==> config.mk <==
export PLATFORM = asap7
export DESIGN_NAME = uart_rx_core_flat
export DESIGN_NICKNAME = d
export VERILOG_FILES = /design/src/rtl/uart_rx_if.sv /design/src/rtl/uart_rx_core.sv /design/src/flat_wrapper.sv
export SDC_FILE = /design/constraint.sdc
export NUM_CORES = 1
export LEC_CHECK = 0
export BUFFER_PORTS_ARGS = -buffer_cell BUFx2_ASAP7_75t_R
export CAP_MARGIN = 20
export CORE_MARGIN = 1
export CORE_UTILIZATION = 35
export CORNER = TC
export CTS_CLUSTER_SIZE = 40
export DETAILED_ROUTE_END_ITERATION = 7
export PLACE_DENSITY = 0.53
export SYNTH_ARGS = -nofsm -noshare
export SYNTH_HDL_FRONTEND = slang
export SYNTH_SLANG_ARGS = --single-unit
==> constraint.sdc <==
# times in ps, capacitances in fF
create_clock -name clk_i -period 350 [get_ports clk_i]
set_input_delay 35 -clock clk_i [delete_from_list [all_inputs] [get_ports clk_i]]
set_output_delay 35 -clock clk_i [all_outputs]
set_load 1 [all_outputs]
==> src/rtl/uart_rx_if.sv <==
// Byte delivery channel of the UART receiver: one-entry valid/ready handshake.
interface uart_rx_if;
    logic [7:0] rx_data_o;
    logic       rx_valid_o;
    logic       rx_ready_i;

    modport master (output rx_data_o, output rx_valid_o, input rx_ready_i);
    modport slave  (input rx_data_o, input rx_valid_o, output rx_ready_i);
endinterface

==> src/rtl/uart_rx_core.sv <==
// 8N1 LSB-first UART receiver with a one-entry holding register and
// framing/overrun error pulses.
module uart_rx_core #(
    parameter int BAUD = 115200,
    parameter int FREQ = 50_000_000
) (
    input  logic        clk_i,
    input  logic        rst_ni,
    input  logic        rx_i,
    uart_rx_if.master   rx_if,
    output logic        frame_err_o,
    output logic        overrun_o,
    output logic        busy_o
);
    localparam int CLKS_PER_BIT = FREQ / BAUD;
    localparam int HALF_BIT     = CLKS_PER_BIT / 2;
    localparam int CNT_W        = $clog2(CLKS_PER_BIT);

    localparam logic [CNT_W-1:0] HALF_LAST = CNT_W'(HALF_BIT - 1);
    localparam logic [CNT_W-1:0] BIT_LAST  = CNT_W'(CLKS_PER_BIT - 1);

    localparam logic [2:0] ST_IDLE  = 3'd0;
    localparam logic [2:0] ST_START = 3'd1;
    localparam logic [2:0] ST_DATA  = 3'd2;
    localparam logic [2:0] ST_STOP  = 3'd3;
    localparam logic [2:0] ST_BREAK = 3'd4;

    logic             sync1_r, rxs_r;
    logic [2:0]       state_r, state_nxt_s;
    logic [CNT_W-1:0] cnt_r, cnt_nxt_s;
    logic [2:0]       idx_r, idx_nxt_s;
    logic [7:0]       shift_r, shift_nxt_s;
    logic [7:0]       data_r, data_nxt_s;
    logic             valid_r, valid_nxt_s;
    logic             ferr_r, ovr_r, ovr_nxt_s;
    logic             busy_r;
    logic             stop_ok_s, stop_bad_s;

    // Frame sequencing: start validation, data shifting, stop check, break wait.
    always_comb begin
        state_nxt_s = state_r;
        cnt_nxt_s   = cnt_r;
        idx_nxt_s   = idx_r;
        shift_nxt_s = shift_r;
        stop_ok_s   = 1'b0;
        stop_bad_s  = 1'b0;
        case (state_r)
            ST_IDLE: begin
                cnt_nxt_s = '0;
                if (!rxs_r) state_nxt_s = ST_START;
                else        state_nxt_s = ST_IDLE;
            end
            ST_START: begin
                if (cnt_r == HALF_LAST) begin
                    cnt_nxt_s = '0;
                    idx_nxt_s = 3'd0;
                    // A line back high at mid start bit was a glitch.
                    if (!rxs_r) state_nxt_s = ST_DATA;
                    else        state_nxt_s = ST_IDLE;
                end else begin
                    cnt_nxt_s = cnt_r + CNT_W'(1);
                end
            end
            ST_DATA: begin
                if (cnt_r == BIT_LAST) begin
                    cnt_nxt_s          = '0;
                    shift_nxt_s[idx_r] = rxs_r;
                    if (idx_r == 3'd7) state_nxt_s = ST_STOP;
                    else               idx_nxt_s   = idx_r + 3'd1;
                end else begin
                    cnt_nxt_s = cnt_r + CNT_W'(1);
                end
            end
            ST_STOP: begin
                if (cnt_r == BIT_LAST) begin
                    cnt_nxt_s = '0;
                    if (rxs_r) begin
                        stop_ok_s   = 1'b1;
                        state_nxt_s = ST_IDLE;
                    end else begin
                        stop_bad_s  = 1'b1;
                        state_nxt_s = ST_BREAK;
                    end
                end else begin
                    cnt_nxt_s = cnt_r + CNT_W'(1);
                end
            end
            ST_BREAK: begin
                cnt_nxt_s = '0;
                if (rxs_r) state_nxt_s = ST_IDLE;
                else       state_nxt_s = ST_BREAK;
            end
            default: begin
                state_nxt_s = ST_IDLE;
                cnt_nxt_s   = '0;
            end
        endcase
    end

    // Holding register: load on good stop unless full and not draining.
    always_comb begin
        data_nxt_s  = data_r;
        valid_nxt_s = valid_r;
        ovr_nxt_s   = 1'b0;
        if (stop_ok_s) begin
            if (!valid_r || rx_if.rx_ready_i) begin
                data_nxt_s  = shift_r;
                valid_nxt_s = 1'b1;
            end else begin
                ovr_nxt_s = 1'b1;
            end
        end else if (valid_r && rx_if.rx_ready_i) begin
            valid_nxt_s = 1'b0;
        end else begin
            valid_nxt_s = valid_r;
        end
    end

    // State and output registers; sync flops reset to the idle line level.
    always_ff @(posedge clk_i) begin
        if (!rst_ni) begin
            sync1_r <= 1'b1;
            rxs_r   <= 1'b1;
            state_r <= ST_IDLE;
            cnt_r   <= '0;
            idx_r   <= 3'd0;
            shift_r <= 8'h00;
            data_r  <= 8'h00;
            valid_r <= 1'b0;
            ferr_r  <= 1'b0;
            ovr_r   <= 1'b0;
            busy_r  <= 1'b0;
        end else begin
            sync1_r <= rx_i;
            rxs_r   <= sync1_r;
            state_r <= state_nxt_s;
            cnt_r   <= cnt_nxt_s;
            idx_r   <= idx_nxt_s;
            shift_r <= shift_nxt_s;
            data_r  <= data_nxt_s;
            valid_r <= valid_nxt_s;
            ferr_r  <= stop_bad_s;
            ovr_r   <= ovr_nxt_s;
            busy_r  <= (state_nxt_s != ST_IDLE);
        end
    end

    assign rx_if.rx_data_o  = data_r;
    assign rx_if.rx_valid_o = valid_r;
    assign frame_err_o      = ferr_r;
    assign overrun_o        = ovr_r;
    assign busy_o           = busy_r;
endmodule

==> src/flat_wrapper.sv <==
// flat-port wrapper written by rule: the top's interface ports become plain ports
module uart_rx_core_flat 
#(
    parameter int BAUD = 115200,
    parameter int FREQ = 50_000_000
)
  (clk_i, rst_ni, rx_i, frame_err_o, overrun_o, busy_o, rx_if_rx_data_o, rx_if_rx_valid_o, rx_if_rx_ready_i);
  uart_rx_if rx_if_i ();
  input  logic clk_i;
  input  logic rst_ni;
  input  logic rx_i;
  output logic frame_err_o;
  output logic overrun_o;
  output logic busy_o;
  output wire logic [$bits(rx_if_i.rx_data_o)-1:0] rx_if_rx_data_o;
  output wire logic [$bits(rx_if_i.rx_valid_o)-1:0] rx_if_rx_valid_o;
  input wire logic [$bits(rx_if_i.rx_ready_i)-1:0] rx_if_rx_ready_i;
  assign rx_if_rx_data_o = rx_if_i.rx_data_o;
  assign rx_if_rx_valid_o = rx_if_i.rx_valid_o;
  assign rx_if_i.rx_ready_i = rx_if_rx_ready_i;
  uart_rx_core #(.BAUD(BAUD), .FREQ(FREQ)) u_core (.clk_i(clk_i), .rst_ni(rst_ni), .rx_i(rx_i), .rx_if(rx_if_i), .frame_err_o(frame_err_o), .overrun_o(overrun_o), .busy_o(busy_o));
endmodule
==> metrics.yaml, run 1 <==
outcome:
  status: "complete, no violations"
clocking:
  numCtsBuffers: 5
  cts_tree: "done"
  root_buffer: "BUFx2"
  cts.sinks: 37
  cts_buffer_depth: 2
  postCtsSetupBuffers: 0
  clk_latency_ps: 53
  path_clk_slew_ps: 35
  cts_max_level: 2
  cts_resized: 0
setup_path:
  reg2reg_to: "u_core.shift_r[5]$_SDFFE_PN0P_"
  path_class: "flop to flop"
  critPathCaptureType: "flop"
  reg2reg_depth: 5
  worst_ep_required_time_ps: 401
  r2r_slack_ps: 32
  crit_arrival_ps: 369
  cp_max_fo: 8
  r2r-start: "u_core.cnt_r[3]$_SDFF_PN0_"
  start_kind: "flop"
yosys:
  synth_area_leaders: "DFFHQNx1, OA211x2, NAND2x1"
  synthTopCellsByCount: "DFFHQNx1, INVx1, NAND2x1, OA211x2, AND3x1"
  syn_area_um2: 24.8
  synthArstFlopShare_pct: 0
  synth_seq_cells: 37
  ys_seq_area_share_pct: 43.6
  synth_nets: 198
  synth_top_area_share_pct: 43.6
  syn-instance-count: 194
  yosys.area.top_type: "DFFHQNx1"
  yosysUniqueCellTypes: 30
  syn_area_per_cell_um2: 0.128
  ys_warn_count: 1
  synthFlopType: "DFFHQNx1"
  yosysMostFrequentCell: "DFFHQNx1"
floorplanning:
  io_pins: 16
  core_area_um2: 67.8
  die_x_um: 10.4
  die_h_um: 10.4
  dieArea_um2: 108
  rows: 30
  start_util_pct: 36.5
timing:
  report.final.slew_viol_count: 0
  fin_ws_ps: 32.0
  max_freq_mhz: 3150
  fin_crit_sh_pct: 90.8
  worst_slew_margin_rel_pct: 68.5
  setup-tns-final_ps: 0
  setup_viol: 0
  clock_skew_ps: 4.68
  tightestPinTransition_ps: 101
  grt_setup_unrepaired: "false"
  post-route-min-period_ps: 318
  finalHoldViolCount: 0
worst_hold_path:
  hp-class: "input port to flop"
  holdPathStages: 3
  min-delay-start: "rx_if_rx_ready_i"
  worstHoldEndpoint: "u_core.overrun_o$_SDFF_PN0_"
placement:
  place_inst: 265
  globalplace.congestion: 0.515
  pre_cts_ws_ps: 37.4
  io_buffers: 15
  dp_hpwl_um: 283
layout:
  drive_gt1_share_pct: 31.3
  n_fill_cell: 341
  syn2layout_area_growth_pct: 13.8
  final_cells: 274
  antennaDiodeCount: 0
  fin_util_pct: 41.5
  final_nets: 217
global_route:
  grt-ovfl-total: 0
  grt_max_degree: 26
  grt_pass1_vias: 1413
  grt_use_total_pct: 4.42
  grt_first_pass_wirelength_um: 636
drt:
  drt_iter0_markers: 16
  vias: 1656
  drc_errors: 0
  ant_nets: 0
  wl_um: 382
  wire_per_inst_um: 1.39
  vias_per_cell: 6.04
  wl_m3_um: 174
  dr.pass1.iters: 4
  wl_m4_um: 22
  wl_m2_um: 176
pwr:
  vdd_ir_drop_max_uv: 1530
  leakagePower_uw: 0.0259
  p_per_area_nw_per_um2: 7600
run:
  drv_cap: 0
[stage by stage]
step	total power [µW]	area, µm²	hold slack [ps]
4_1_cts	216	28.2	6.08
2_1_floorplan	140	24.8	45.1
3_3_place_gp	142	27.3	46.7
3_5_place_dp	142	27.3	46.6
6_report	214	28.2	7.35
5_1_grt	219	28.2	4.89
[sequential cells by signal, summed over array words and instances, names as in the netlist]
signal / count
u_core.overrun_o: 1
u_core.rxs_r: 1
u_core.cnt_r: 9
u_core.rx_if.rx_valid_o: 1
u_core.shift_r: 8
u_core.busy_o: 1
u_core.state_r: 3
u_core.idx_r: 3
u_core.sync1_r: 1
u_core.frame_err_o: 1
u_core.rx_if.rx_data_o: 8
[per-layer routing]
metal  GRT usage (%)  up-vias  part of all wire, %
M4              1.81       13                  5.8
M2              10.6      871                   46
M1                 -      707                    -
M5              1.27        0                  2.1
M6                 0        0                    0
M3              8.04       65                   46
M7                 0        -                    0
[layout make-up]
| type | count | area [µm²] | share of cell area, % |
|---|---|---|---|
| timing repair buffer | 20 | 1.52 | 5.38 |
| tap | 60 | 1.75 | 6.21 |
| multi-input combinational | 114 | 11.6 | 41.1 |
| inverter | 35 | 1.74 | 6.16 |
| sequential | 37 | 10.8 | 38.3 |
| clock buffer | 8 | 0.802 | 2.85 |
[placed cells by master (no fill, tap or decap), drive strengths merged, types with 4 or more instances in the layout]
| cell type | netlist | final |
|---|---|---|
| AND2 | 9 | 9 |
| AND3 | 16 | 16 |
| AND4 | 7 | 7 |
| AND5 | 4 | 4 |
| AO21 | 5 | 5 |
| BUF | 8 | 28 |
| DFFHQN | 37 | 37 |
| INV | 35 | 35 |
| NAND2 | 17 | 17 |
| NOR2 | 6 | 6 |
| OA211 | 17 | 17 |
| OR2 | 4 | 4 |
| OR3 | 10 | 10 |
| OR4 | 5 | 5 |
| OR5 | 5 | 5 |
[power breakdown]
group,switching (µW),internal (µW),total [µW]
combinational,4.54,4.45,9.01
clock,40.8,36.8,77.6
sequential,1.78,126,127
total,47.1,167,214
[cells by family (layout without fill, tap and decap cells)]
family / count (synthesis) / in the layout / share of synthesized area, %
simple gates: 83 / 83 / 31.3
buf+inv: 43 / 63 / 9.66
flops: 37 / 37 / 43.6
compound gates: 29 / 29 / 14.1
xor+xnor: 2 / 2 / 1.30
[how the worst max path moves through the flow]
stage / startpoint / to / slack, ps / depth (start not counted)
after floorplan: u_core.cnt_r[3]$_SDFF_PN0_ / u_core.rx_if.rx_data_o[5]$_SDFFE_PN0P_ / 29 / 7
after global placement: u_core.cnt_r[3]$_SDFF_PN0_ / u_core.shift_r[4]$_SDFFE_PN0P_ / 39 / 5
after detailed placement: u_core.cnt_r[3]$_SDFF_PN0_ / u_core.shift_r[5]$_SDFFE_PN0P_ / 37 / 5
after CTS: u_core.cnt_r[3]$_SDFF_PN0_ / u_core.shift_r[5]$_SDFFE_PN0P_ / 32 / 5
after global routing: u_core.cnt_r[3]$_SDFF_PN0_ / u_core.shift_r[5]$_SDFFE_PN0P_ / 26 / 5
final: u_core.cnt_r[3]$_SDFF_PN0_ / u_core.shift_r[5]$_SDFFE_PN0P_ / 32 / 5
[worst max-delay path: stages, from the launching register on]
cell and delay [ps]:
DFFHQNx1 92, INVx13 13, OR5x1 52, OR5x1 71, OR5x1 52, OA211x2 36
[repair_timing]
action | in CTS | in global routing
hold buffers | 1 | 0
endpoints found under the hold margin | 1 | 0
setup endpoints to repair | 0 | 0
Power figures use the tool's default switching activity.
==> run 2: changes to the inputs <==
clock period = 325 ps   (was 350 ps; I/O delays follow)
==> metrics.yaml, run 2 (synthesized netlist as in run 1, its figures left out) <==
outcome:
  status: "complete, no violations"
pwr:
  sw_frac_of_total_pct: 21.9  # -0.11 points
  p_comb_share_pct: 4.7  # +0.5 points
  power.switching_uw: 47.4  # +0.59%
  p_per_area_nw_per_um2: 7660  # +0.79%
  vdd_ir_drop_max_uv: 1420  # -6.8%
  internal_power_uw: 169  # +1.3%
  seqPwrFrac_pct: 63.3  # +3.8 points
  clkPwrFrac_pct: 32.0  # -4.3 points
  leakagePower_uw: 0.0264  # +2.0%
drt:
  drt_iter0_markers: 35  # +19
  wl_m4_um: 18  # -18%
  drc_errors: 0  # unchanged
  wl_m3_um: 183  # +5.2%
  dr.pass1.iters: 4  # unchanged
  wl_um: 400  # +4.7%
  vias: 1636  # -1.2%
  wire_per_inst_um: 1.45  # +4.3%
  wl_m2_um: 187  # +6.3%
  vias_per_cell: 5.95  # -1.6%
  ant_nets: 0  # unchanged
placement:
  io_buffers: 15  # unchanged
  dp_hpwl_um: 296  # +4.6%
  globalplace.congestion: 0.522  # +1.4%
  pre_cts_ws_ps: 24.6  # -12.8 ps
clocking:
  cts_buffer_depth: 2  # unchanged
  numCtsBuffers: 5  # unchanged
  postCtsSetupBuffers: 0  # unchanged
  clk_latency_ps: 52  # about the same
  root_buffer: "BUFx2"
  cts_resized: 0  # unchanged
  path_clk_slew_ps: 33  # about the same
  cts_tree: "done"
  holdBufCountCts: 1  # unchanged
  cts_max_level: 2  # unchanged
  cts.sinks: 37  # unchanged
timing:
  post-route-min-period_ps: 308  # -10.3 ps
  fin_ws_ps: 17.4  # -14.7 ps
  holdWs_ps: 5.97  # -1.39 ps
  setup-tns-final_ps: 0  # unchanged
  max_freq_mhz: 3250  # +3.4%
  clock_skew_ps: 5.97  # +1.29 ps
  setup_viol: 0  # unchanged
  tightestPinTransition_ps: 99.6  # -1.31 ps
  grt_setup_unrepaired: "false"
  worst_slew_margin_rel_pct: 68.9  # +0.41 points
  finalHoldViolCount: 0  # unchanged
  fin_crit_sh_pct: 94.7  # +3.8 points
  report.final.slew_viol_count: 0  # unchanged
layout:
  regMostFlops: "u_core.cnt_r"
  drive_gt1_share_pct: 31.6  # +0.32 points
  antennaDiodeCount: 0  # unchanged
  final_cell_mix: "DFFHQNx1, INVx1, BUFx2, NAND2x1, OA211x2"
  final_nets: 220  # +1.4%
  syn2layout_area_growth_pct: 14.1
  final_common_cell: "DFFHQNx1"
  largest_reg_flops: 9  # unchanged
worst_hold_path:
  hp-class: "input port to flop"
floorplanning:
  core_area_um2: 67.8  # unchanged
  start_util_pct: 36.5  # unchanged
  die_x_um: 10.4  # unchanged
  io_pins: 16  # unchanged
  dieArea_um2: 108  # unchanged
  rows: 30  # unchanged
  die_h_um: 10.4  # unchanged
setup_path:
  worst_ep_required_time_ps: 374  # -27 ps
  start_kind: "flop"
  cp_max_fo: 8  # unchanged
  path_class: "flop to flop"
  critPathCaptureType: "flop"
  crit_arrival_ps: 357  # -12 ps
global_route:
  grt_first_pass_wirelength_um: 656  # +3.1%
  grt_max_degree: 26  # unchanged
  grt_use_total_pct: 4.67  # +0.25 points
  grt_pass1_vias: 1490  # +5.4%
  grt-ovfl-total: 0  # unchanged
run:
  drv_cap: 0  # unchanged
-- run 2: cell count changes in the layout (fill, tap and decap cells not counted) --
cell	previous run	this run
BUFx3	4	6
BUFx4f	2	0
BUFx6f	0	1
-- run 2: layer usage --
layer  part of all wire [%]  global-route usage, %
M7                        0                      0
M6                        0                      0
M5                      2.5                   1.65
M4                      4.5                   1.66
M3                       46                   8.66
M2                       47                   10.9
-- run 2: cell type report --
class	count	area (µm²)
timing repair buffer	23	1.84
fill	342	39.5
multi-input combinational	114	11.6
sequential	37	10.8
clock buffer	6	0.569
inverter	35	1.74
tap	60	1.75
-- run 2: path summary, 6_finish.rpt --
path | depth (start not counted) | slack, ps | start | end
setup / recovery | 6 | 17 | u_core.cnt_r[3]$_SDFF_PN0_ | u_core.shift_r[4]$_SDFFE_PN0P_
hold / removal | 3 | 6 | rx_if_rx_ready_i | u_core.overrun_o$_SDFF_PN0_
setup reg to reg | 6 | 17 | u_core.cnt_r[3]$_SDFF_PN0_ | u_core.shift_r[4]$_SDFFE_PN0P_
hold reg to reg | 1 | 46 | u_core.sync1_r$_SDFF_PN1_ | u_core.rxs_r$_SDFF_PN1_
-- run 2: critical path, cell delays in order (launching register included) --
cell and delay, ps:
DFFHQNx1 59, BUFx6f 26, INVx13 8, OR5x1 51, OR5x1 71, OR5x1 51, OA211x2 36
-- run 2: power groups by stage --
stage / logic, µW / clock network, µW / registers (µW)
CTS: 10.2 / 70.9 / 137
floorplan: 9.18 / 0 / 142
finish: 10.1 / 69.3 / 137
detailed placement: 9.97 / 0 / 143
global placement: 9.97 / 0 / 143
global route: 10.8 / 74.6 / 137
-- run 2: metrics by stage --
step	util, %	cells	total power, µW	cell area, µm²
finish	41.7	275	216	28.3
global route	41.7	275	222	28.3
CTS	41.7	275	218	28.3
detailed placement	40.7	268	153	27.6
global placement	40.7	268	153	27.6
floorplan	-	194	151	24.8
==> run 3: changes to the inputs <==
CORE_ASPECT_RATIO = 1.1   (was unset)
CORE_UTILIZATION = 59   (was 35)
CTS_CLUSTER_DIAMETER = 15   (was unset)
PLACE_DENSITY = 0.8   (was 0.53)
==> metrics.yaml, run 3 (synthesized netlist as in run 1, its figures left out) <==
layout:
  final_cell_area_um2: 28.4  # +0.36%
  final_cell_mix: "DFFHQNx1, INVx1, BUFx2, NAND2x1, OA211x2"
  largest_reg_flops: 9  # unchanged
  antennaDiodeCount: 0  # unchanged
  final_common_cell: "DFFHQNx1"
  final_nets: 218  # -0.91%
  syn2layout_area_growth_pct: 14.5
  regMostFlops: "u_core.cnt_r"
  drive_gt1_share_pct: 31.6  # unchanged
setup_path:
  critPathMaxStageDelay_ps: 71  # about the same
  crit_slowest_cell: "OR5x1"
  critPathMostFrequentCell: "OR5x1"
  start_kind: "flop"
  crit_chain: "BUFx6f > INVx13 > OR5x1 > OR5x1 > OR5x1 > OA211x2"
  crit_arrival_ps: 361  # +4 ps
  cp_max_fo: 8  # unchanged
  cpLargestDelayFamily: "simple AND/OR/NAND/NOR gates"
  critPathCaptureType: "flop"
  crit_buf_inv: 2  # unchanged
  path_class: "flop to flop"
  worst_ep_required_time_ps: 377  # +3 ps
global_route:
  grt_max_degree: 26  # unchanged
  grt_first_pass_wirelength_um: 634  # -3.4%
  grt_pass1_vias: 1557  # +4.5%
  grt-ovfl-total: 0  # unchanged
  grt_use_total_pct: 6.90  # +2.2 points
clocking:
  numCtsBuffers: 5  # unchanged
  clk_latency_ps: 54  # about the same
  cts_resized: 0  # unchanged
  holdBufCountCts: 1  # unchanged
  cts.sinks: 37  # unchanged
  root_buffer: "BUFx2"
  cts_tree: "done"
  path_clk_slew_ps: 35  # +2 ps
  cts_max_level: 2  # unchanged
  postCtsSetupBuffers: 0  # unchanged
  cts_buffer_depth: 2  # unchanged
worst_hold_path:
  hp-class: "input port to flop"
run:
  drv_cap: 0  # unchanged
timing:
  setup-tns-final_ps: 0  # unchanged
  finalHoldViolCount: 0  # unchanged
  setup_viol: 0  # unchanged
  post-route-min-period_ps: 308  # +0.648 ps
  max_freq_mhz: 3240  # -0.21%
  tightestPinTransition_ps: 100  # +0.568 ps
  grt_setup_unrepaired: "false"
  fin_crit_sh_pct: 94.9  # +0.20 points
  report.final.slew_viol_count: 0  # unchanged
  worst_slew_margin_rel_pct: 68.7  # -0.18 points
  clock_skew_ps: 4.89  # -1.08 ps
  holdWs_ps: 13.9  # +7.90 ps
floorplanning:
  rows: 24  # -20%
  die_h_um: 8.79  # -16%
  die_x_um: 8.18  # -21%
  dieArea_um2: 71.9  # -34%
  start_util_pct: 62.6  # +26 points
  io_pins: 16  # unchanged
  core_area_um2: 39.5  # -42%
drt:
  vias_per_cell: 6.18  # +3.9%
  wl_m4_um: 25  # +39%
  wl_m2_um: 138  # -26%
  ant_nets: 0  # unchanged
  drt_iter0_markers: 76  # +120%
  wl_m3_um: 197  # +7.7%
  vias: 1626  # -0.61%
  wl_um: 370  # -7.5%
  drc_errors: 0  # unchanged
  wire_per_inst_um: 1.41  # -3.3%
  dr.pass1.iters: 4  # unchanged
pwr:
  internal_power_uw: 212  # +25%
  p_comb_share_pct: 3.7  # -1.0 points
  seqPwrFrac_pct: 52.0  # -11 points
  sw_frac_of_total_pct: 19.7  # -2.2 points
  vdd_ir_drop_max_uv: 1980  # +39%
  clkPwrFrac_pct: 44.3  # +12 points
  leakagePower_uw: 0.0269  # +2.0%
  power.switching_uw: 51.9  # +9.5%
  p_per_area_nw_per_um2: 9300  # +21%
placement:
  place_area_um2: 27.0  # -2.2%
  globalplace.congestion: 0.507  # -2.8%
  io_buffers: 15  # unchanged
  dp_hpwl_um: 283  # -4.6%
outcome:
  status: "complete, no violations"
run 3: cell count changes in the layout (fill, tap and decap cells not counted):
cell	change
BUFx24	+1
BUFx2	+1
BUFx10	+1
BUFx3	-3
run 3: cell type report:
cell class | instances | area, µm²
clock buffers | 8 | 1.21
fillers | 200 | 11.2
inverters | 35 | 1.74
multi-input cells | 114 | 11.6
flip-flops and latches | 37 | 10.8
well taps | 48 | 1.40
repair buffers | 21 | 1.65
run 3: path summary, 6_finish.rpt:
| path | start | endpoint | slack (ps) | cells after the start |
|---|---|---|---|---|
| min reg2reg | u_core.sync1_r$_SDFF_PN1_ | u_core.rxs_r$_SDFF_PN1_ | 45 | 1 |
| max reg2reg | u_core.cnt_r[3]$_SDFF_PN0_ | u_core.shift_r[4]$_SDFFE_PN0P_ | 17 | 6 |
| max | u_core.cnt_r[3]$_SDFF_PN0_ | u_core.shift_r[4]$_SDFFE_PN0P_ | 17 | 6 |
| min | rx_i | u_core.sync1_r$_SDFF_PN1_ | 14 | 3 |
run 3: metrics by stage:
step           util [%]  setup slack [ps]  instances  total power, µW
2_1_floorplan         -              4.43        194              151
3_3_place_gp       68.3              28.3        253              152
3_5_place_dp       68.3              24.3        253              153
4_1_cts            71.5              19.9        262              265
5_1_grt            71.7              16.5        263              270
6_report           71.7              16.7        263              264
run 3: worst reg2reg max path, stage by stage, from the launching register on:
cell and delay [ps]:
DFFHQNx1 59, BUFx6f 27, INVx13 9, OR5x1 51, OR5x1 71, OR5x1 53
OA211x2 36
run 3: power by group through the flow:
stage                     logic (µW)  registers [µW]  clock network, µW
after floorplan                 9.18             142                  0
after global placement          9.27             143                  0
after detailed placement        9.46             143                  0
after CTS                       9.70             137                118
after global routing            10.4             137                122
final                           9.88             137                117
run 3: metal layers:
layer	global-route usage (%)	share of wire, %
M7	0	0
M6	0	0
M5	2.66	2.2
M4	3.24	6.8
M3	14.8	53
M2	12.9	37
